`config.mk`:
```
export PLATFORM = asap7
export DESIGN_NAME = imem_loader
export DESIGN_NICKNAME = d
export VERILOG_FILES = /design/src/rtl/imem_loader.sv
export SDC_FILE = /design/constraint.sdc
export NUM_CORES = 1
export LEC_CHECK = 0
export ABC_AREA = 1
export BUFFER_PORTS_ARGS = -buffer_cell BUFx4_ASAP7_75t_R
export CORE_AREA = 3 3 14.7 12.6
export CORNER = BC
export DETAILED_ROUTE_END_ITERATION = 8
export DIE_AREA = 0 0 17.7 15.6
export PLACE_DENSITY = 0.62
export SYNTH_ARGS = -nofsm -noshare
export SYNTH_HDL_FRONTEND = slang
export SYNTH_SLANG_ARGS = --single-unit
```
`constraint.sdc`:
```
# times in ps, capacitances in fF
create_clock -name clk -period 260 [get_ports clk]
set_clock_uncertainty 5 [all_clocks]
set_input_delay 13 -clock clk [delete_from_list [all_inputs] [get_ports clk]]
set_output_delay 13 -clock clk [all_outputs]
set_load 1 [all_outputs]
```
`src/rtl/imem_loader.sv`:
```
// Byte-stream program loader for instruction memory: writes a counted image at
// base_addr, keeps the CPU in reset until the image arrives intact.
module imem_loader #(
   parameter int ADDR_W = 9,
   parameter int DEPTH  = 512,
   parameter int DATA_W = 8
) (
   input  logic              clk,
   input  logic              rst,
   input  logic              start,
   input  logic [ADDR_W-1:0] base_addr,
   input  logic [ADDR_W:0]   byte_count,
   input  logic              in_valid,
   input  logic [DATA_W-1:0] in_data,
   input  logic              in_last,
   output logic              in_ready,
   output logic              mem_we,
   output logic [ADDR_W-1:0] mem_addr,
   output logic [DATA_W-1:0] mem_wdata,
   output logic              cpu_hold,
   output logic              busy,
   output logic              done,
   output logic              err,
   output logic [DATA_W-1:0] checksum
);

   typedef enum logic [1:0] {S_IDLE, S_LOAD, S_DONE, S_ERR} state_t;

   localparam logic [ADDR_W:0]   DEPTH_C   = (ADDR_W+1)'(DEPTH);
   localparam logic [ADDR_W-1:0] LAST_ADDR = ADDR_W'(DEPTH - 1);
   localparam logic [ADDR_W:0]   ONE_C     = (ADDR_W+1)'(1);

   state_t              state_q, state_d;
   logic [ADDR_W-1:0]   addr_q, addr_d;
   logic [ADDR_W:0]     rem_q, rem_d;
   logic [DATA_W-1:0]   cks_q, cks_d;
   logic                we_q, we_d;
   logic [ADDR_W-1:0]   maddr_q, maddr_d;
   logic [DATA_W-1:0]   wdata_q, wdata_d;
   logic                count_ok;

   assign count_ok = (byte_count != '0) && (byte_count <= DEPTH_C);

   always_ff @(posedge clk) begin
      if (rst) begin
         state_q <= S_IDLE;
         addr_q  <= '0;
         rem_q   <= '0;
         cks_q   <= '0;
         we_q    <= 1'b0;
         maddr_q <= '0;
         wdata_q <= '0;
      end else begin
         state_q <= state_d;
         addr_q  <= addr_d;
         rem_q   <= rem_d;
         cks_q   <= cks_d;
         we_q    <= we_d;
         maddr_q <= maddr_d;
         wdata_q <= wdata_d;
      end
   end

   always_comb begin
      state_d = state_q;
      addr_d  = addr_q;
      rem_d   = rem_q;
      cks_d   = cks_q;
      we_d    = 1'b0;
      maddr_d = maddr_q;
      wdata_d = wdata_q;
      case (state_q)
         S_LOAD: begin
            // start is deliberately ignored here; only accepted bytes advance the load
            if (in_valid) begin
               we_d    = 1'b1;
               maddr_d = addr_q;
               wdata_d = in_data;
               cks_d   = cks_q ^ in_data;
               addr_d  = (addr_q == LAST_ADDR) ? '0 : addr_q + ADDR_W'(1);
               rem_d   = rem_q - ONE_C;
               if (rem_q == ONE_C) begin
                  state_d = in_last ? S_DONE : S_ERR;
               end else if (in_last) begin
                  state_d = S_ERR;
               end
            end
         end
         default: begin
            if (start) begin
               if (count_ok) begin
                  addr_d  = base_addr;
                  rem_d   = byte_count;
                  cks_d   = '0;
                  state_d = S_LOAD;
               end else begin
                  state_d = S_ERR;
               end
            end
         end
      endcase
   end

   assign in_ready  = (state_q == S_LOAD);
   assign busy      = (state_q == S_LOAD);
   assign done      = (state_q == S_DONE);
   assign err       = (state_q == S_ERR);
   assign cpu_hold  = (state_q != S_DONE);
   assign mem_we    = we_q;
   assign mem_addr  = maddr_q;
   assign mem_wdata = wdata_q;
   assign checksum  = cks_q;

endmodule

```
==> out/qor_table.md, run 1 <==
| Group | Result | Value |
| --- | --- | --- |
| floorplanning | X dimension of the die | 17.7 um |
| drt | M3 routed WL | 402 um |
| cts | Post-CTS repair timing setup buffer count | 0 |
| finish | Diode count | 0 |
| power | Cell Pwr Density | 15900 nW/um^2 |
| cts | Clock transition at the registers of the reported paths | 22 ps |
| placement | Instance area after placement | 50.4 sq um |
| synthesis | Register bit total from synthesis | 47 |
| timing | Period minus WS final | 230 ps |
| critical path | Worst Path Required | 297 ps |
| synthesis | Library cell with the largest summed area after synthesis | DFFHQNx1 |
| critical path | Beginning of the worst register-to-register path | state_q[0]$_SDFFE_PP0P_ |
| synthesis | Post-Syn Area per Cell | 0.118 sq um |
| timing | Maximum operating frequency | 4.34 GHz |
| critical path | Endpoint of the worst register-to-register path | rem_q[4]$_SDFFE_PP0P_ |
| cts | Root buf cell | BUFx4 |
| cts | TritonCTS clock tree | built |
| critical path | FF-to-FF path depth | 7 |
| timing | Hold Worst Slack | 1.74 ps |
| cts | Clock H-tree levels | 2 |
| timing | Final setup violation count | 0 |
| placement | Pre-CTS setup slack | 34.4 ps |
| floorplanning | Placeable core area | 107 sq um |
| cts | Maximum buffer depth of the clock tree | 2 |
| power | Power after layout | 850 uW |
| timing | Endpoints failing hold | 0 |
| floorplanning | Number of top-level pins | 63 |
| timing | Setup ws final | 29.5 ps |
| finish | Final core utilization | 50.0% |
| drt | Count of nets left with antenna violations after detail routing | 0 |
| min path | Min-delay worst type | primary input to register |
| timing | Max Transition Viols Final | 0 |
| placement | Gp weighted congestion | 0.521 |
| critical path | Worst Setup Path Type | register to register |
| floorplanning | Area of the die | 276 sq um |
| synthesis | Synth unique cells | 23 |
| cts | Cts bufs inserted | 5 |
| finish | Fraction of layout cells with a size suffix above 1 | 38.1% |
| drt | First-pass iteration count of the detailed router | 2 |
| finish | Post-layout instance count excluding filler cells | 519 |
| critical path | Reg2Reg Setup Slack | 30 ps |
| synthesis | Ranking of synthesized cells by area | DFFHQNx1, NAND2x1, AOI21x1, OA21x2, NOR2x1 |
| synthesis | Area of the mapped netlist | 43.0 sq um |
| timing | Fin crit share | 88.6% |
| drt | Routed length on M4 | 105 um |
| drt | Total number of vias | 3190 |
| min path | Origin of the worst min-delay path | in_last |
| drt | Wire length per cell | 1.93 um |
| critical path | Data arrival time of the critical path | 268 ps |
| floorplanning | Total number of placement rows | 34 |
| synthesis | Synth warnings | 1 |
| placement | Detailed placement HPWL | 765 um |
| timing | TNS Setup | 0 ps |
| power | Pleak | 34.3 nW |
| drt | Iteration-0 DRC Markers | 65 |
| floorplanning | Initial standard-cell utilization of the core | 40.2% |
| drt | Wire length on M2 | 441 um |
| cts | CTS sink count | 47 |
| synthesis | Area share of the largest cell type after synthesis | 31.9% |
| run | Max_cap viols | 0 |
| drt | Routed via count divided by cell count | 6.15 |
| timing | Max-slew headroom at the worst pin | 71.5% |
| floorplanning | Die outline height | 15.6 um |
| outcome | Outcome | finished, final reports clean |
| power | VDD IR-drop max | 5.53 mV |
| synthesis | Post-synthesis cell count | 365 |
| cts | Cts repair resizes | 0 |
| finish | Number of nets in the finished design | 483 |
| finish | Final standard cell area without fillers | 53.5 sq um |
| finish | Area growth from synthesis to layout | 24.4% |
| placement | Port Buf Inserts | 62 |
| cts | Latest clock arrival within the worst-skew pair | 44 ps |
| finish | Fill cells | 607 |
| critical path | Highest fanout seen on the critical path | 27 |
| grt | Grt ovf | 0 |
| synthesis | Sequential-to-total area share from yosys stat | 31.9% |
| synthesis | Net count after synthesis | 397 |
| grt | Global-route wire length before repair | 1590 um |
| timing | Unrepaired setup endpoints after global routing | false |
| grt | Total Routing Usage GR | 4.44% |
| grt | Number of global-route vias before repair | 3019 |
| placement | Placed insts | 483 |
| drt | Total wire length | 1000 um |
| grt | Maximum number of pins on one net before global-route repair | 28 |
| drt | Post-detailed-route DRC marker count | 0 |
| critical path | Crit path capture type | register |
| critical path | Kind of start point of the critical path | register |
| timing | Slew at the pin closest to its max-slew limit | 91.2 ps |
| min path | Worst Hold Depth | 5 |
| min path | Worst Hold Endpoint | state_q[0]$_SDFFE_PP0P_ |
power breakdown:
group,switching [mW],internal (mW)
Combinational,0.169,0.152
Clock,0.0952,0.0995
Sequential,0.0224,0.312
Total,0.286,0.564
synth_stat cells (all sizes together):
| library cell | n |
|---|---|
| AOI21 | 35 |
| AND4 | 2 |
| OA21 | 36 |
| BUF | 20 |
| NAND3 | 5 |
| OR3 | 2 |
| AOI22 | 1 |
| AND2 | 9 |
| DFFHQN | 47 |
| INV | 55 |
| NOR2 | 33 |
| OAI21 | 13 |
| XOR2 | 17 |
| AND5 | 1 |
| AND3 | 11 |
| NAND2 | 54 |
| AO22 | 1 |
| NOR3 | 3 |
| AO21 | 20 |
state kept, by name (all words and copies together), names as in the netlist:
name	cells
addr_q	9
mem_we	1
state_q	2
mem_addr	9
rem_q	10
mem_wdata	8
checksum	8
layout by cell type, fill, tap and decap left out, drive strengths merged:
| master | n |
|---|---|
| BUF | 105 |
| INV | 56 |
| NAND2 | 54 |
| DFFHQN | 47 |
| OA21 | 36 |
| AOI21 | 35 |
| NOR2 | 33 |
| AO21 | 20 |
| XOR2 | 17 |
| OAI21 | 13 |
| AND3 | 11 |
| AND2 | 9 |
| NAND3 | 5 |
| NOR3 | 3 |
| OR3 | 2 |
| AND4 | 2 |
| AOI22 | 1 |
| AND5 | 1 |
| AO22 | 1 |
worst max path at each step:
stage | endpoint | depth (start not counted) | from | slack [ps]
2_1_floorplan | rem_q[9]$_SDFFE_PP0P_ | 8 | state_q[0]$_SDFFE_PP0P_ | 48
4_1_cts | addr_q[4]$_SDFFE_PP0P_ | 8 | state_q[0]$_SDFFE_PP0P_ | 36
3_5_place_dp | addr_q[7]$_SDFFE_PP0P_ | 8 | state_q[0]$_SDFFE_PP0P_ | 34
6_report | rem_q[4]$_SDFFE_PP0P_ | 7 | state_q[0]$_SDFFE_PP0P_ | 30
3_3_place_gp | checksum[4]$_SDFFE_PP0P_ | 7 | state_q[0]$_SDFFE_PP0P_ | 36
5_1_grt | checksum[6]$_SDFFE_PP0P_ | 7 | state_q[0]$_SDFFE_PP0P_ | 22
layout make-up:
type	count	area [sq um]	share of cell area [%]
Sequential cell	47	13.7	25.6
Multi-Input combinational cell	243	25.2	47.0
Timing Repair Buffer	99	9.20	17.2
Inverter	55	2.46	4.60
Clock inverter	1	0.0729	0.136
Tap cell	68	1.98	3.70
Clock buffer	6	0.948	1.77
critical path: stages, from the launching register on:
cell,delay [ps]
DFFHQNx1,53
NOR2x1,19
INVx2,26
BUFx3,37
AOI21x1,16
BUFx6f,25
NAND2x1,20
AOI21x1,8
layer usage:
layer	vias up	GRT usage (%)	share of wire, %
M5	0	1.90	5.5
M2	1702	10.3	44
M3	132	7.33	40
M1	1326	-	-
M6	0	0	0
M7	-	0	0
M4	30	2.36	10
what timing repair did:
action | 4_1_cts | 5_1_grt
endpoints found under the hold margin | 36 | 0
hold buffers | 29 | 0
endpoints found under the setup margin | 0 | 0
cells by family (layout without fill, tap and decap cells):
| family | count (synthesis) | in the layout | synth area share [%] |
|---|---|---|---|
| AOI/OAI and AO/OA | 106 | 106 | 26.3 |
| and+or+nand+nor | 120 | 120 | 25.9 |
| DFF | 47 | 47 | 31.9 |
| xor gates and xnor gates | 17 | 17 | 6.34 |
| buffers and inverters | 75 | 161 | 9.66 |
Note: power is estimated with default switching activity, not from simulation.
==> run 2, diff against run 1 <==
--- a/config.mk
+++ b/config.mk
@@ -11,7 +11,8 @@
 export CORNER = BC
 export DETAILED_ROUTE_END_ITERATION = 8
 export DIE_AREA = 0 0 17.7 15.6
-export PLACE_DENSITY = 0.62
+export GPL_TIMING_DRIVEN = 0
+export PLACE_DENSITY_LB_ADDON = 0.05
 export SYNTH_ARGS = -nofsm -noshare
 export SYNTH_HDL_FRONTEND = slang
 export SYNTH_SLANG_ARGS = --single-unit
==> run 2 against run 1 <==
  * Global-route usage up 0.23 points
  * Fmax down 3.0%
  * Register-to-register slack got worse by 7 ps
  * Clock power down 17%
  * Die area did not move
  * Power shrank 2.4%
  * Core utilization rose by 0.65 points
==> out/qor_table.md, run 2 (synthesis results as in run 1) <==
| Group | Result | Value | Change |
| --- | --- | --- | --- |
| critical path | Highest fanout seen on the critical path | 10 | -63% |
| critical path | Largest delay contributor family on the critical path | buffers and inverters |  |
| power | Cell Pwr Density | 15300 nW/um^2 | -3.7% |
| cts | Latest clock arrival within the worst-skew pair | 44 ps | about the same |
| critical path | Worst Setup Path Type | register to register |  |
| cts | Hold buffer count at cts | 30 | +3.4% |
| critical path | Cells along the critical path | INVx2 -> AND3x1 -> BUFx4f -> AOI21x1 -> AOI21x1 -> BUFx6f -> NAND2x1 -> AOI21x1 |  |
| drt | First-pass iteration count of the detailed router | 4 | +2 |
| timing | Max-slew headroom at the worst pin | 73.7% | +2.2 points |
| cts | Cts bufs inserted | 5 | unchanged |
| power | VDD IR-drop max | 3.15 mV | -43% |
| floorplanning | Placeable core area | 107 sq um | unchanged |
| floorplanning | Number of top-level pins | 63 | unchanged |
| grt | Number of global-route vias before repair | 3096 | +2.6% |
| grt | Maximum number of pins on one net before global-route repair | 16 | -43% |
| critical path | Combined buffer and inverter count along the critical path | 3 | unchanged |
| drt | Routed via count divided by cell count | 6.04 | -1.8% |
| power | Power share of the sequential group | 40.0% | +0.7 points |
| min path | Min-delay worst type | primary input to register |  |
| drt | Total wire length | 1070 um | +6.5% |
| timing | Maximum operating frequency | 4.21 GHz | -3.0% |
| cts | Clock transition at the registers of the reported paths | 22 ps | about the same |
| finish | Number of flip-flops under the largest register name | 10 | unchanged |
| power | Net load switching power | 297 uW | +3.7% |
| grt | Grt ovf | 0 | unchanged |
| finish | Most common library cell in the layout ignoring fill and taps | BUFx4 |  |
| drt | Routed length on M4 | 110 um | +4.8% |
| drt | Wire length per cell | 2.01 um | +3.9% |
| finish | Highest-count cells in the layout ignoring fill and taps | BUFx4, NAND2x1, INVx1, DFFHQNx1, BUFx2 |  |
| timing | Slew at the pin closest to its max-slew limit | 84.1 ps | -7.10 ps |
| floorplanning | Initial standard-cell utilization of the core | 40.2% | unchanged |
| cts | Post-CTS repair timing setup buffer count | 0 | unchanged |
| critical path | Crit path capture type | register |  |
| timing | Fin crit share | 91.4% | +2.7 points |
| floorplanning | Area of the die | 276 sq um | unchanged |
| critical path | Data arrival time of the critical path | 266 ps | -2 ps |
| placement | Placed insts | 494 | +2.3% |
| finish | Area growth from synthesis to layout | 26.1% |  |
| critical path | Kind of start point of the critical path | register |  |
| cts | Cts repair resizes | 0 | unchanged |
| critical path | Worst Path Required | 288 ps | -9 ps |
| grt | Total Routing Usage GR | 4.68% | +0.23 points |
| timing | TNS Setup | 0 ps | unchanged |
| timing | Final setup violation count | 0 | unchanged |
| finish | Diode count | 0 | unchanged |
| power | Switching fraction of total power | 35.8% | +2.1 points |
| critical path | Reg2Reg Setup Slack | 22 ps | -7 ps |
| floorplanning | Die outline height | 15.6 um | unchanged |
| timing | Hold Worst Slack | 1.34 ps | -0.406 ps |
| floorplanning | X dimension of the die | 17.7 um | unchanged |
| floorplanning | Total number of placement rows | 34 | unchanged |
| finish | Largest register by flop count | rem_q |  |
| cts | CTS sink count | 47 | unchanged |
| placement | Gp weighted congestion | 0.540 | +3.6% |
| timing | Period minus WS final | 238 ps | +7.11 ps |
| critical path | Most common cell type on the critical path | AOI21x1 |  |
| cts | TritonCTS clock tree | built |  |
| drt | Wire length on M2 | 471 um | +6.8% |
| run | Max_cap viols | 0 | unchanged |
| finish | Final core utilization | 50.7% | +0.65 points |
| outcome | Outcome | finished, final reports clean |  |
| drt | Total number of vias | 3212 | +0.69% |
| placement | Port Buf Inserts | 61 | -1.6% |
| power | Combinational Power Share | 40.4% | +2.6 points |
| finish | Fraction of layout cells with a size suffix above 1 | 39.9% | +1.7 points |
| drt | Iteration-0 DRC Markers | 43 | -34% |
| cts | Root buf cell | BUFx4 |  |
| timing | Endpoints failing hold | 0 | unchanged |
| placement | Detailed placement HPWL | 826 um | +8.0% |
| power | Power after layout | 830 uW | -2.4% |
| power | Pleak | 34.7 nW | +1.2% |
| grt | Global-route wire length before repair | 1640 um | +3.1% |
| power | Clk network pwr share | 19.5% | -3.4 points |
| cts | Clock H-tree levels | 2 | unchanged |
| timing | Unrepaired setup endpoints after global routing | false |  |
| drt | Post-detailed-route DRC marker count | 0 | unchanged |
| drt | Count of nets left with antenna violations after detail routing | 0 | unchanged |
| drt | M3 routed WL | 428 um | +6.5% |
| critical path | Master of the slowest instance on the critical path | DFFHQNx1 |  |
| cts | Maximum buffer depth of the clock tree | 2 | unchanged |
| power | Internal power summed over all cells | 533 uW | -5.5% |
| critical path | Largest stage delay, worst path | 53 ps | about the same |
| timing | Max Transition Viols Final | 0 | unchanged |
| finish | Post-layout instance count excluding filler cells | 532 | +2.5% |
| finish | Number of nets in the finished design | 495 | +2.5% |
run 2: cell type report:
type | count | area [sq um]
multi-input combinational | 243 | 25.2
buffer | 20 | 1.69
clock inverter | 2 | 0.190
inverter | 55 | 2.46
fill | 602 | 52.8
tap | 68 | 1.98
sequential | 47 | 13.7
clock buffer | 6 | 0.627
timing repair buffer | 91 | 8.41
run 2: per-layer routing:
layer	track usage (%)	share of wire, %	up-vias
M1	-	-	1351
M2	11.0	44	1682
M3	7.79	40	140
M4	2.32	10	39
M5	1.84	5.4	0
M6	0	0	0
M7	0	0	-
run 2: tightest hold or removal path: cells and delay by family:
kind	cells	cell delay, ps
buf+inv	2	23
compound gates	2	20
simple gates	1	7
run 2: final timing paths:
path	from	endpoint	cells after the start
worst max-delay path	state_q[0]$_SDFFE_PP0P_	checksum[5]$_SDFFE_PP0P_	8
worst min-delay path	in_last	state_q[0]$_SDFFE_PP0P_	5
worst max register to register	state_q[0]$_SDFFE_PP0P_	checksum[5]$_SDFFE_PP0P_	8
worst min register to register	state_q[0]$_SDFFE_PP0P_	state_q[0]$_SDFFE_PP0P_	1
run 2: power groups by stage:
| stage | Sequential [mW] | Clock [mW] | Combinational (mW) |
|---|---|---|---|
| 3_3_place_gp | 0.343 | 0 | 0.328 |
| 6_report | 0.332 | 0.162 | 0.335 |
| 5_1_grt | 0.334 | 0.172 | 0.353 |
| 2_1_floorplan | 0.341 | 0 | 0.255 |
| 3_5_place_dp | 0.343 | 0 | 0.328 |
| 4_1_cts | 0.332 | 0.166 | 0.339 |
run 2: metrics by stage:
stage                     worst slack (ps)  instance area, sq um
after floorplan                       48.0                  43.0
after global placement                26.3                  51.2
after detailed placement              25.5                  51.2
after CTS                             23.4                  54.2
after global routing                  11.9                  54.2
final                                 22.4                  54.2
